==> src/rtl/pulse_rr_arbiter.sv <==
// Purpose : two-requester arbiter/sequencer for one shared pulse line `out`.
//           A grant drives `out` high for len clocks, holds a low guard gap,
//           then acks over a 4-phase req/ack handshake.
// Latency : req sampled at edge k -> out=1 for cycles k+1..k+len, ack from edge k+len+GAP.
// Backpressure: a requester holds req until it sees ack. The block is busy
//           from the grant until the granted req falls in ACK.
// Build option: define PULSE_RR_ARBITER_FIXED_PRIO_EN to replace round-robin
//           with fixed priority (A always wins ties). The default build is round-robin.
// Ports   : clock/reset (sync, active-high); req_x/len_x/ack_x per requester;
//           out (registered pulse); busy (state != IDLE); gnt_b (current/last grant, 1=B).
module pulse_rr_arbiter #(
    parameter int W   = 4,
    parameter int GAP = 1   // legal range 1..15
) (
    input  logic         clock,
    input  logic         reset,
    input  logic         req_a,
    input  logic [W-1:0] len_a,
    output logic         ack_a,
    input  logic         req_b,
    input  logic [W-1:0] len_b,
    output logic         ack_b,
    output logic         out,
    output logic         busy,
    output logic         gnt_b
);

    typedef enum logic [1:0] {S_IDLE, S_PULSE, S_GAP, S_ACK} state_t;

    localparam logic [3:0] GAP_L = 4'(GAP);

    state_t         state_q, state_d;
    logic [W-1:0]   cnt_q, cnt_d;
    logic [3:0]     gcnt_q, gcnt_d;
    logic           out_q, out_d;
    logic           ack_a_q, ack_a_d;
    logic           ack_b_q, ack_b_d;
    logic           gnt_b_q, gnt_b_d;
    logic           pick_b;
    logic           gnt_req;
    logic [W-1:0]   len_sel;

`ifdef PULSE_RR_ARBITER_FIXED_PRIO_EN
    // B only wins when A is not asking.
    assign pick_b = req_b & ~req_a;
`else
    // last_q = 1 means B was served last, so A wins the first tie after reset.
    logic last_q, last_d;
    assign pick_b = req_b & (~req_a | ~last_q);
`endif

    // Request line of whoever currently holds the grant.
    assign gnt_req = gnt_b_q ? req_b : req_a;

    always_comb begin
        state_d = state_q;
        cnt_d   = cnt_q;
        gcnt_d  = gcnt_q;
        out_d   = out_q;
        ack_a_d = ack_a_q;
        ack_b_d = ack_b_q;
        gnt_b_d = gnt_b_q;
        len_sel = pick_b ? len_b : len_a;
`ifndef PULSE_RR_ARBITER_FIXED_PRIO_EN
        last_d  = last_q;
`endif
        case (state_q)
            S_IDLE: begin
                if (req_a || req_b) begin
                    gnt_b_d = pick_b;
                    cnt_d   = len_sel;
                    if (len_sel != '0) begin
                        out_d   = 1'b1;
                        state_d = S_PULSE;
                    end else begin
                        // Zero-length request: skip the pulse but still run the gap and ack.
                        gcnt_d  = GAP_L;
                        state_d = S_GAP;
                    end
                end
            end
            S_PULSE: begin
                cnt_d = cnt_q - W'(1);
                if (cnt_q == W'(1)) begin
                    out_d   = 1'b0;
                    gcnt_d  = GAP_L;
                    state_d = S_GAP;
                end
            end
            S_GAP: begin
                gcnt_d = gcnt_q - 4'd1;
                if (gcnt_q == 4'd1) begin
                    if (gnt_b_q) ack_b_d = 1'b1;
                    else         ack_a_d = 1'b1;
                    state_d = S_ACK;
                end
            end
            S_ACK: begin
                // A req that dropped early still yields a one-cycle ack here.
                if (!gnt_req) begin
                    ack_a_d = 1'b0;
                    ack_b_d = 1'b0;
`ifndef PULSE_RR_ARBITER_FIXED_PRIO_EN
                    last_d  = gnt_b_q;
`endif
                    state_d = S_IDLE;
                end
            end
            default: state_d = S_IDLE;
        endcase
    end

    always_ff @(posedge clock) begin
        if (reset) begin
            state_q <= S_IDLE;
            cnt_q   <= '0;
            gcnt_q  <= '0;
            out_q   <= 1'b0;
            ack_a_q <= 1'b0;
            ack_b_q <= 1'b0;
            gnt_b_q <= 1'b0;
`ifndef PULSE_RR_ARBITER_FIXED_PRIO_EN
            last_q  <= 1'b1;
`endif
        end else begin
            state_q <= state_d;
            cnt_q   <= cnt_d;
            gcnt_q  <= gcnt_d;
            out_q   <= out_d;
            ack_a_q <= ack_a_d;
            ack_b_q <= ack_b_d;
            gnt_b_q <= gnt_b_d;
`ifndef PULSE_RR_ARBITER_FIXED_PRIO_EN
            last_q  <= last_d;
`endif
        end
    end

    assign out   = out_q;
    assign ack_a = ack_a_q;
    assign ack_b = ack_b_q;
    assign gnt_b = gnt_b_q;
    assign busy  = (state_q != S_IDLE);

endmodule

==> config.mk <==
export PLATFORM = asap7
export DESIGN_NAME = pulse_rr_arbiter
export DESIGN_NICKNAME = d
export VERILOG_FILES = /design/src/rtl/pulse_rr_arbiter.sv
export SDC_FILE = /design/constraint.sdc
export NUM_CORES = 1
export LEC_CHECK = 0
export BUFFER_PORTS_ARGS = -buffer_cell BUFx4_ASAP7_75t_R
export CAP_MARGIN = 10
export CORE_UTILIZATION = 50
export CORNER = BC
export DETAILED_ROUTE_END_ITERATION = 12
export PLACE_DENSITY = 0.81
export SLEW_MARGIN = 0
export SYNTH_ARGS = -nofsm -noshare
export SYNTH_HDL_FRONTEND = slang
export SYNTH_SLANG_ARGS = --single-unit
==> constraint.sdc <==
# times in ps, capacitances in fF
create_clock -name clock -period 200 [get_ports clock]
set_input_delay 20 -clock clock [delete_from_list [all_inputs] [get_ports clock]]
set_output_delay 20 -clock clock [all_outputs]
set_load 1 [all_outputs]
==> run_results.csv, run 1 <==
group,metric,value,unit
yosys,ys_top_cells_by_count,"DFFHQNx1_ASAP7_75t_R (15), INVx1_ASAP7_75t_R (15), NAND2x1_ASAP7_75t_R (12), AO21x1_ASAP7_75t_R (11), OA21x2_ASAP7_75t_R (10)",
clock_network,cts-htree-levels,1,
floorplan,dieWidth,7.55,microns
global_route,first_pass_grt_wire_length,479,microns
clock_network,cts_inserted_buffers,3,
floorplan,fp.coreArea,29.7,sq um
clock_network,clock_tree.buffer_depth,2,
flow_run,drv_cap,0,
clock_network,cts.repair.resized,0,
timing,post-route-period-util,88.2,%
floorplan,num_rows,20,
finish,final-instance-count-excl-fill,181,
yosys,asyncSetResetFlopFracSynth,0,%
timing,max_slew_headroom,80.0,%
place,place_hpwl,223,microns
finish,nFillCells,172,
route,drc_errors,0,
yosys,post_syn_instances,122,
critical_path,endpoint_kind,"flip-flop",
critical_path,critical_path_peak_fanout,10,
clock_network,holdBufCountCts,0,
finish,ff_latch_area,4.37,sq um
clock_network,number_of_sinks_on_the_clock_net,15,
critical_path,levels_on_crit_path,5,
route,final_antenna_net_count,0,
critical_path,critical_path.n_buffers_inverters,1,
critical_path,max_stage_delay_on_crit_path,64,ps
critical_path,number_of_cell_instances_on_the_worst_register_to_register_path,5,
yosys,postSynthNetCount,134,
yosys,yosysUniqueCellTypes,32,
clock_network,tritoncts_clock_tree,"done",
critical_path,cpMaxStageDelayCell,"DFFHQNx1_ASAP7_75t_R",
power,switching_share,36.5,%
yosys,synth-warning-count,1,
power,power_per_cell_area,34200,nW/um^2
timing,final-max-slew-violation-count,0,
place,buffer_ports.inserted,16,
route,vias,1151,
finish,layout-drive-gt1-share,41.1,%
place,gp_congestion,0.498,
yosys,synthDominantCellAreaShare,28.4,%
critical_path,worst_ep_arrival_time,205,ps
route,m4_length,21,microns
power,seqPwrFrac,34.3,%
route,detailroute.wirelength.m3,141,microns
power,p_int,0.396,mW
min_path,min_path_cells,2,
route,firstDrtPassIters,2,
yosys,synth_area_leader_cell,"DFFHQNx1_ASAP7_75t_R",
power,combinationalPowerShare,50.7,%
critical_path,crit_family,"compound AO/OA/AOI/OAI gates",
critical_path,worst_ep_required_time,228,ps
clock_network,worst_skew_pair.late_latency,33,ps
timing,max_freq,5670,MHz
finish,finish.utilization,61.3,%
timing,final.min_clock_period,176,ps
power,leakage,11.1,nW
timing,worstMarginPinSlew,64.0,ps
route,drt-vias-per-instance,6.36,
power,maximum_vdd_ir_drop,13.1,mV
clock_network,clkTransAtPathRegs,23,ps
finish,multi_input_area,9.59,sq um
global_route,gr-usage-all-layers,6.30,%
place,place_inst,177,
global_route,maximum_number_of_pins_on_one_net_before_global_route_repair,11,
yosys,dominantRegCellSynth,"DFFHQNx1_ASAP7_75t_R",
timing,clock_skew,3.62,ps
timing,totalNegativeSetupSlack,0,ps
clock_network,cts_setup_buffers,0,
floorplan,floorplan.initialDensity,51.7,%
power,power_frac_clock,15.0,%
yosys,post_synth_main_area_contributors,"DFFHQNx1_ASAP7_75t_R (28%), NAND2x1_ASAP7_75t_R (6.8%), OA21x2_ASAP7_75t_R (6.6%), AO21x1_ASAP7_75t_R (6.3%), AOI211x1_ASAP7_75t_R (5.7%)",
yosys,postSynthRegisterBits,15,
route,routedLengthm2,102,microns
yosys,seq_area_frac_synth,28.4,%
critical_path,path_class,"reg -> reg",
power,p_switching,0.227,mW
yosys,post_synthesis_area_per_instance,0.126,sq um
critical_path,crit_top_cell,"OA21x2_ASAP7_75t_R",
critical_path,crit_chain,"BUFx3, NOR2x1, AO22x1, OA21x2, OA21x2",
global_route,grt_overflow,0,
run_status,outcome,"complete, no violations",
timing,rsz0062_at_grt,"false",
yosys,post_synth_instance_area,15.4,sq um
route,wirelength,270,microns
route,detailedRoute.firstIterationViolations,41,
floorplan,num_io_pins,17,
floorplan,dieHeight,7.55,microns
critical_path,start_kind,"flip-flop",
route,routed_length_per_instance,1.49,microns
finish,nets,154,
timing,finalSetupViolations,0,
finish,insertedDiodeCount,0,
timing,fin_hold_ws,2.67,ps
timing,final-hold-violation-count,0,
min_path,min-delay-path-class,"in -> reg",
floorplan,floorplan.die_area,56.9,sq um
route,uppermost_signal_routing_layer_after_detailed_routing,"M5",
global_route,number_of_global_route_vias_before_repair,1116,
clock_network,root_buffer,"BUFx2_ASAP7_75t_R",
finish,area.growth.synth_to_final,18.5,%
## worst paths after layout
path | startpoint | endpoint | slack [ps]
worst max register to register | state_q[1] | state_q[0] | 24
worst min register to register | out | out | 39
worst max-delay path | state_q[1] | state_q[0] | 24
worst min-delay path | reset | gcnt_q[1] | 3
## power groups by stage
stage	Clock, mW	Combinational, mW	Sequential [mW]
2_1_floorplan	0	0.281	0.208
3_3_place_gp	0	0.313	0.218
3_5_place_dp	0	0.316	0.218
4_1_cts	0.0935	0.317	0.213
5_1_grt	0.0976	0.331	0.216
6_report	0.0932	0.316	0.214
## layout by cell type (no fill, tap or decap), drive strengths merged, types with 2 or more instances in the layout
| cell type | netlist | final |
|---|---|---|
| AND2 | 7 | 7 |
| OR2 | 3 | 3 |
| OA21 | 10 | 10 |
| NOR3 | 3 | 3 |
| BUF | 5 | 24 |
| AND3 | 6 | 6 |
| NAND2 | 13 | 13 |
| INV | 15 | 15 |
| AO21 | 11 | 11 |
| AOI211 | 5 | 5 |
| NOR2 | 3 | 3 |
| OA211 | 3 | 3 |
| AO33 | 2 | 2 |
| AOI21 | 3 | 3 |
| DFFHQN | 15 | 15 |
| AND4 | 3 | 3 |
| AO22 | 2 | 2 |
| OR3 | 5 | 5 |
## cells by family after synthesis
group / share of synthesized area [%]
buf+inv: 9.19
simple gates: 28.3
flops: 28.4
xor+xnor: 1.04
compound gates: 33.0
## state kept, by name (all words and copies together) (netlist names)
register	cells
state_q	2
gnt_b	1
gcnt_q	4
last_q	1
out	1
ack_a	1
ack_b	1
cnt_q	4
## area by class of cell
cell class / count / area share, %
flip-flops and latches: 15 / 24.0
multi-input cells: 87 / 52.6
inverters: 15 / 3.60
well taps: 40 / 6.40
repair buffers: 20 / 10.9
clock buffers: 4 / 2.48
## worst reg2reg max path: cells and delay by family (launching register included)
| kind | cells | stage delay (ps) |
|---|---|---|
| AO/OA/AOI/OAI | 3 | 66 |
| buffers and inverters | 1 | 30 |
| flip-flops | 1 | 64 |
| AND/OR/NAND/NOR | 1 | 11 |
## metrics by stage
step | power, mW | worst slack, ps | cell area (sq um)
floorplan | 0.489 | 33.4 | 15.4
global placement | 0.531 | 23.8 | 17.8
detailed placement | 0.535 | 19.9 | 17.8
CTS | 0.624 | 24.0 | 18.2
global route | 0.646 | 16.4 | 18.2
finish | 0.623 | 23.6 | 18.2
## layer usage
metal | up-vias | track usage [%]
M1 | 471 | -
M2 | 631 | 12.9
M3 | 41 | 13.0
M4 | 8 | 3.16
M5 | 0 | 1.54
M6 | 0 | 0
M7 | - | 0
(Power assumes the default switching activity.)
==> inputs of run 2 (changes only) <==
--- a/config.mk
+++ b/config.mk
@@ -7,10 +7,11 @@
 export LEC_CHECK = 0
 export BUFFER_PORTS_ARGS = -buffer_cell BUFx4_ASAP7_75t_R
 export CAP_MARGIN = 10
-export CORE_UTILIZATION = 50
+export CORE_UTILIZATION = 57
 export CORNER = BC
+export CTS_CLUSTER_DIAMETER = 30
 export DETAILED_ROUTE_END_ITERATION = 12
-export PLACE_DENSITY = 0.81
+export PLACE_DENSITY = 0.89
 export SLEW_MARGIN = 0
 export SYNTH_ARGS = -nofsm -noshare
 export SYNTH_HDL_FRONTEND = slang
==> run 2 against run 1 <==
Compared with the run above: sequential share of layout area increased by 0.53 points; cell count fell by 3.3%; via count fell by 0.87%; clock skew shrank 1.4 ps; sequential power barely moved; register-to-register slack is essentially flat; flip-flop and latch count is the same; non-clock buffer count is 2 lower; routed wire length is 1.9% lower; clock power fell by 33%.
==> run_results.csv, run 2 (synthesis results as in run 1) <==
group,metric,value,unit
run_status,outcome,"complete, no violations",
clock_network,number_of_sinks_on_the_clock_net,15,
critical_path,path_class,"reg -> reg",
finish,most_common_cell_after_layout_fill_and_taps_aside,"BUFx4_ASAP7_75t_R",
timing,final-max-slew-violation-count,0,
global_route,number_of_global_route_vias_before_repair,1084,
clock_network,worst_skew_pair.late_latency,31,ps
clock_network,cts-htree-levels,1,
place,place_hpwl,213,microns
finish,final_instance_area,17.8,sq um
power,leakage,10.8,nW
timing,totalNegativeSetupSlack,0,ps
floorplan,num_rows,18,
critical_path,endpoint_kind,"flip-flop",
floorplan,floorplan.initialDensity,61.7,%
timing,fin_hold_ws,2.81,ps
route,final_antenna_net_count,0,
global_route,maximum_number_of_pins_on_one_net_before_global_route_repair,18,
timing,max_slew_headroom,83.4,%
place,place_inst,171,
route,detailedRoute.firstIterationViolations,36,
finish,ff_latch_area,4.37,sq um
finish,area.growth.synth_to_final,15.9,%
timing,clock_skew,2.25,ps
critical_path,critical_path_peak_fanout,17,
critical_path,critical_path.startpoint,"state_q[1]",
finish,insertedDiodeCount,0,
critical_path,r2r-start,"state_q[1]",
timing,worstMarginPinSlew,53.1,ps
finish,nets,152,
critical_path,start_kind,"flip-flop",
timing,final-hold-violation-count,0,
route,detailroute.wirelength.m3,133,microns
floorplan,dieWidth,7.19,microns
clock_network,clock_tree.buffer_depth,2,
min_path,hold_path.startpoint,"reset",
route,drc_errors,0,
flow_run,drv_cap,0,
route,drt-vias-per-instance,6.52,
floorplan,num_io_pins,17,
min_path,min-delay-path-class,"in -> reg",
timing,post-route-period-util,87.9,%
finish,nFillCells,140,
power,power_per_cell_area,33000,nW/um^2
timing,max_freq,5690,MHz
timing,rsz0062_at_grt,"false",
place,buffer_ports.inserted,16,
finish,multi_input_area,9.59,sq um
route,routedLengthm2,98,microns
critical_path,worst_ep_arrival_time,201,ps
clock_network,root_buffer,"BUFx2_ASAP7_75t_R",
finish,layout-drive-gt1-share,40.3,%
power,maximum_vdd_ir_drop,13.2,mV
place,placed_cell_area,17.5,sq um
clock_network,cts_inserted_buffers,3,
clock_network,tritoncts_clock_tree,"done",
floorplan,fp.coreArea,24.9,sq um
finish,finish.utilization,71.5,%
clock_network,clkTransAtPathRegs,20,ps
critical_path,ff2ff_setup_slack,24,ps
global_route,first_pass_grt_wire_length,469,microns
route,uppermost_signal_routing_layer_after_detailed_routing,"M5",
route,wirelength,265,microns
timing,finalSetupViolations,0,
route,routed_length_per_instance,1.51,microns
timing,final.min_clock_period,176,ps
clock_network,cts.repair.resized,0,
route,firstDrtPassIters,3,
route,m4_length,25,microns
clock_network,cts_setup_buffers,0,
floorplan,floorplan.die_area,51.8,sq um
finish,biggestRegsByFlops,"cnt_q x4, gcnt_q x4, state_q x2",
finish,final-instance-count-excl-fill,175,
finish,mostFrequentLayoutCells,"BUFx4_ASAP7_75t_R (16), INVx1_ASAP7_75t_R (15), DFFHQNx1_ASAP7_75t_R (15)",
clock_network,holdBufCountCts,0,
critical_path,worst_ep_required_time,226,ps
route,vias,1141,
global_route,gr-usage-all-layers,6.96,%
global_route,grt_overflow,0,
place,gp_congestion,0.497,
floorplan,dieHeight,7.19,microns
## run 2: final cells by class
class,instances,area share (%)
Clock buffer,4,1.64
Inverter,15,3.68
Timing Repair Buffer,18,10.5
Sequential cell,15,24.5
Tap cell,36,5.89
Multi-Input combinational cell,87,53.8
## run 2: critical path: stages, from the launching register on
cell                  delay, ps
DFFHQNx1_ASAP7_75t_R         50
BUFx3_ASAP7_75t_R            32
NAND2x1_ASAP7_75t_R          24
OA21x2_ASAP7_75t_R           26
AND3x1_ASAP7_75t_R           18
AO32x1_ASAP7_75t_R           18
## run 2: final timing paths
path,depth (start not counted),end
worst min-delay path,2,cnt_q[2]
worst max-delay path,5,gcnt_q[0]
worst max register to register,5,gcnt_q[0]
worst min register to register,1,out
## run 2: power by group
group	total [mW]	switching (mW)	internal (mW)
Sequential	0.211	0.0404	0.171
Combinational	0.314	0.147	0.167
Clock	0.0626	0.0360	0.0267
Total	0.588	0.224	0.364
## run 2: per-layer routing
metal | up-vias | track usage [%]
M6 | 0 | 0
M4 | 6 | 2.05
M2 | 599 | 15.1
M5 | 0 | 2.51
M3 | 69 | 14.2
M1 | 467 | -
M7 | - | 0
## run 2: through the flow
step	worst slack, ps	power (mW)
after CTS	25.1	0.588
after global placement	24.6	0.525
final	24.2	0.588
after floorplan	33.4	0.489
after global routing	19.4	0.607
after detailed placement	21.5	0.528
==> inputs of run 3 (changes only) <==
==> constraint.sdc (replaced) <==
# times in ps, capacitances in fF
create_clock -name clock -period 200 [get_ports clock]
set_input_delay 10 -clock clock [delete_from_list [all_inputs] [get_ports clock]]
set_output_delay 10 -clock clock [all_outputs]
set_load 1 [all_outputs]
==> run 3 against run 2 <==
Compared with the run above: clock-buffer cell count is the same; highest routed layer unchanged; power grew 0.11%; cell area grew 0.41%; setup slack lost 1.1 ps; largest power group unchanged; largest cell class unchanged; critical path depth is the same; clock power is essentially flat; routed wire length is the same; sequential power is essentially flat; worst hold slack gained 1.7 ps; core utilization grew 0.29 points; clock skew shrank 0.11 ps; first-iteration DRC count grew 22%.
==> run_results.csv, run 3 (synthesis results as in run 1) <==
group,metric,value,unit
timing,totalNegativeSetupSlack,0,ps
route,firstDrtPassIters,2,
clock_network,cts_setup_buffers,0,
route,routed_length_per_instance,1.51,microns
route,wirelength,265,microns
global_route,first_pass_grt_wire_length,470,microns
clock_network,clkTransAtPathRegs,20,ps
clock_network,cts-htree-levels,1,
finish,nFillCells,140,
place,post-place-ws,21.5,ps
global_route,maximum_number_of_pins_on_one_net_before_global_route_repair,18,
global_route,number_of_global_route_vias_before_repair,1087,
critical_path,start_kind,"flip-flop",
route,vias,1153,
global_route,gr-usage-all-layers,6.96,%
critical_path,critical_path_peak_fanout,17,
route,drc_errors,0,
flow_run,drv_cap,0,
clock_network,holdBufCountCts,1,
route,detailedRoute.firstIterationViolations,44,
timing,fin_hold_ws,4.47,ps
timing,post-route-period-util,88.4,%
route,drt-vias-per-instance,6.55,
place,buffer_ports.inserted,16,
route,detailroute.wirelength.m3,130,microns
clock_network,root_buffer,"BUFx2_ASAP7_75t_R",
timing,max_freq,5650,MHz
clock_network,cts.repair.resized,0,
timing,final-max-slew-violation-count,0,
finish,mostFrequentLayoutCells,"BUFx4_ASAP7_75t_R (16), INVx1_ASAP7_75t_R (15), DFFHQNx1_ASAP7_75t_R (15)",
route,final_antenna_net_count,0,
floorplan,fp.coreArea,24.9,sq um
finish,layout-drive-gt1-share,40.7,%
floorplan,num_io_pins,17,
finish,most_common_cell_after_layout_fill_and_taps_aside,"BUFx4_ASAP7_75t_R",
timing,rsz0062_at_grt,"false",
floorplan,num_rows,18,
run_status,outcome,"complete, no violations",
timing,clock_skew,2.15,ps
clock_network,tritoncts_clock_tree,"done",
power,leakage,10.9,nW
finish,ff_latch_area,4.37,sq um
clock_network,clock_tree.buffer_depth,2,
finish,area.growth.synth_to_final,16.4,%
finish,nets,153,
timing,max_slew_headroom,82.9,%
timing,worstMarginPinSlew,54.8,ps
timing,finalSetupViolations,0,
clock_network,number_of_sinks_on_the_clock_net,15,
finish,insertedDiodeCount,0,
critical_path,path_class,"reg -> reg",
place,place_hpwl,213,microns
critical_path,endpoint_kind,"flip-flop",
min_path,min-delay-path-class,"in -> reg",
clock_network,worst_skew_pair.late_latency,31,ps
floorplan,dieWidth,7.19,microns
floorplan,floorplan.die_area,51.8,sq um
power,power_per_cell_area,32900,nW/um^2
floorplan,floorplan.initialDensity,61.7,%
floorplan,dieHeight,7.19,microns
critical_path,worst_ep_arrival_time,200,ps
critical_path,ff2ff_setup_slack,23,ps
critical_path,worst_ep_required_time,223,ps
timing,final-hold-violation-count,0,
finish,multi_input_area,9.59,sq um
power,design_power_total,0.588,mW
route,m4_length,27,microns
clock_network,cts_inserted_buffers,3,
place,gp_congestion,0.497,
route,routedLengthm2,100,microns
finish,biggestRegsByFlops,"cnt_q x4, gcnt_q x4, state_q x2",
global_route,grt_overflow,0,
timing,final.min_clock_period,177,ps
power,maximum_vdd_ir_drop,13.2,mV
timing,layout_setup_ws,23.1,ps
-- run 3: cell count changes in the layout (fill, tap and decap cells not counted) --
cell and delta:
BUFx2_ASAP7_75t_R +1
-- run 3: worst max-delay path: stages, from the launching register on --
cell	delay, ps
DFFHQNx1_ASAP7_75t_R	51
BUFx3_ASAP7_75t_R	31
AND4x2_ASAP7_75t_R	34
NAND2x1_ASAP7_75t_R	10
AO33x2_ASAP7_75t_R	31
AOI21x1_ASAP7_75t_R	8
-- run 3: worst paths after layout --
| check | to | start | depth (start not counted) |
|---|---|---|---|
| max | cnt_q[2] | state_q[1] | 5 |
| min reg2reg | out | out | 1 |
| max reg2reg | cnt_q[2] | state_q[1] | 5 |
| min | cnt_q[2] | reset | 3 |
-- run 3: layout make-up --
type / count / share of cell area, %
Clock buffer: 4 / 1.63
Inverter: 15 / 3.66
Multi-Input combinational cell: 87 / 53.6
Sequential cell: 15 / 24.4
Tap cell: 36 / 5.86
Timing Repair Buffer: 19 / 10.8
-- run 3: metrics by stage --
stage	util, %	std cells	cell area [sq um]
5_1_grt	71.8	176	17.9
3_5_place_dp	70.4	171	17.5
3_3_place_gp	70.4	171	17.5
2_1_floorplan	-	122	15.4
6_report	71.8	176	17.9
4_1_cts	71.8	176	17.9
-- run 3: power breakdown --
group,leakage [nW],internal [mW],total [mW],switching [mW]
logic,8.29,0.167,0.315,0.148
registers,2.39,0.171,0.211,0.0408
clock network,0.174,0.0267,0.0623,0.0356
total,10.9,0.364,0.588,0.224
-- run 3: routing by layer --
layer	GRT usage, %	share of wire, %	vias up
M7	0	0	-
M6	0	0	0
M5	2.51	2.6	0
M4	2.13	10	6
M3	14.2	49	70
M2	15.0	38	608
M1	-	-	469
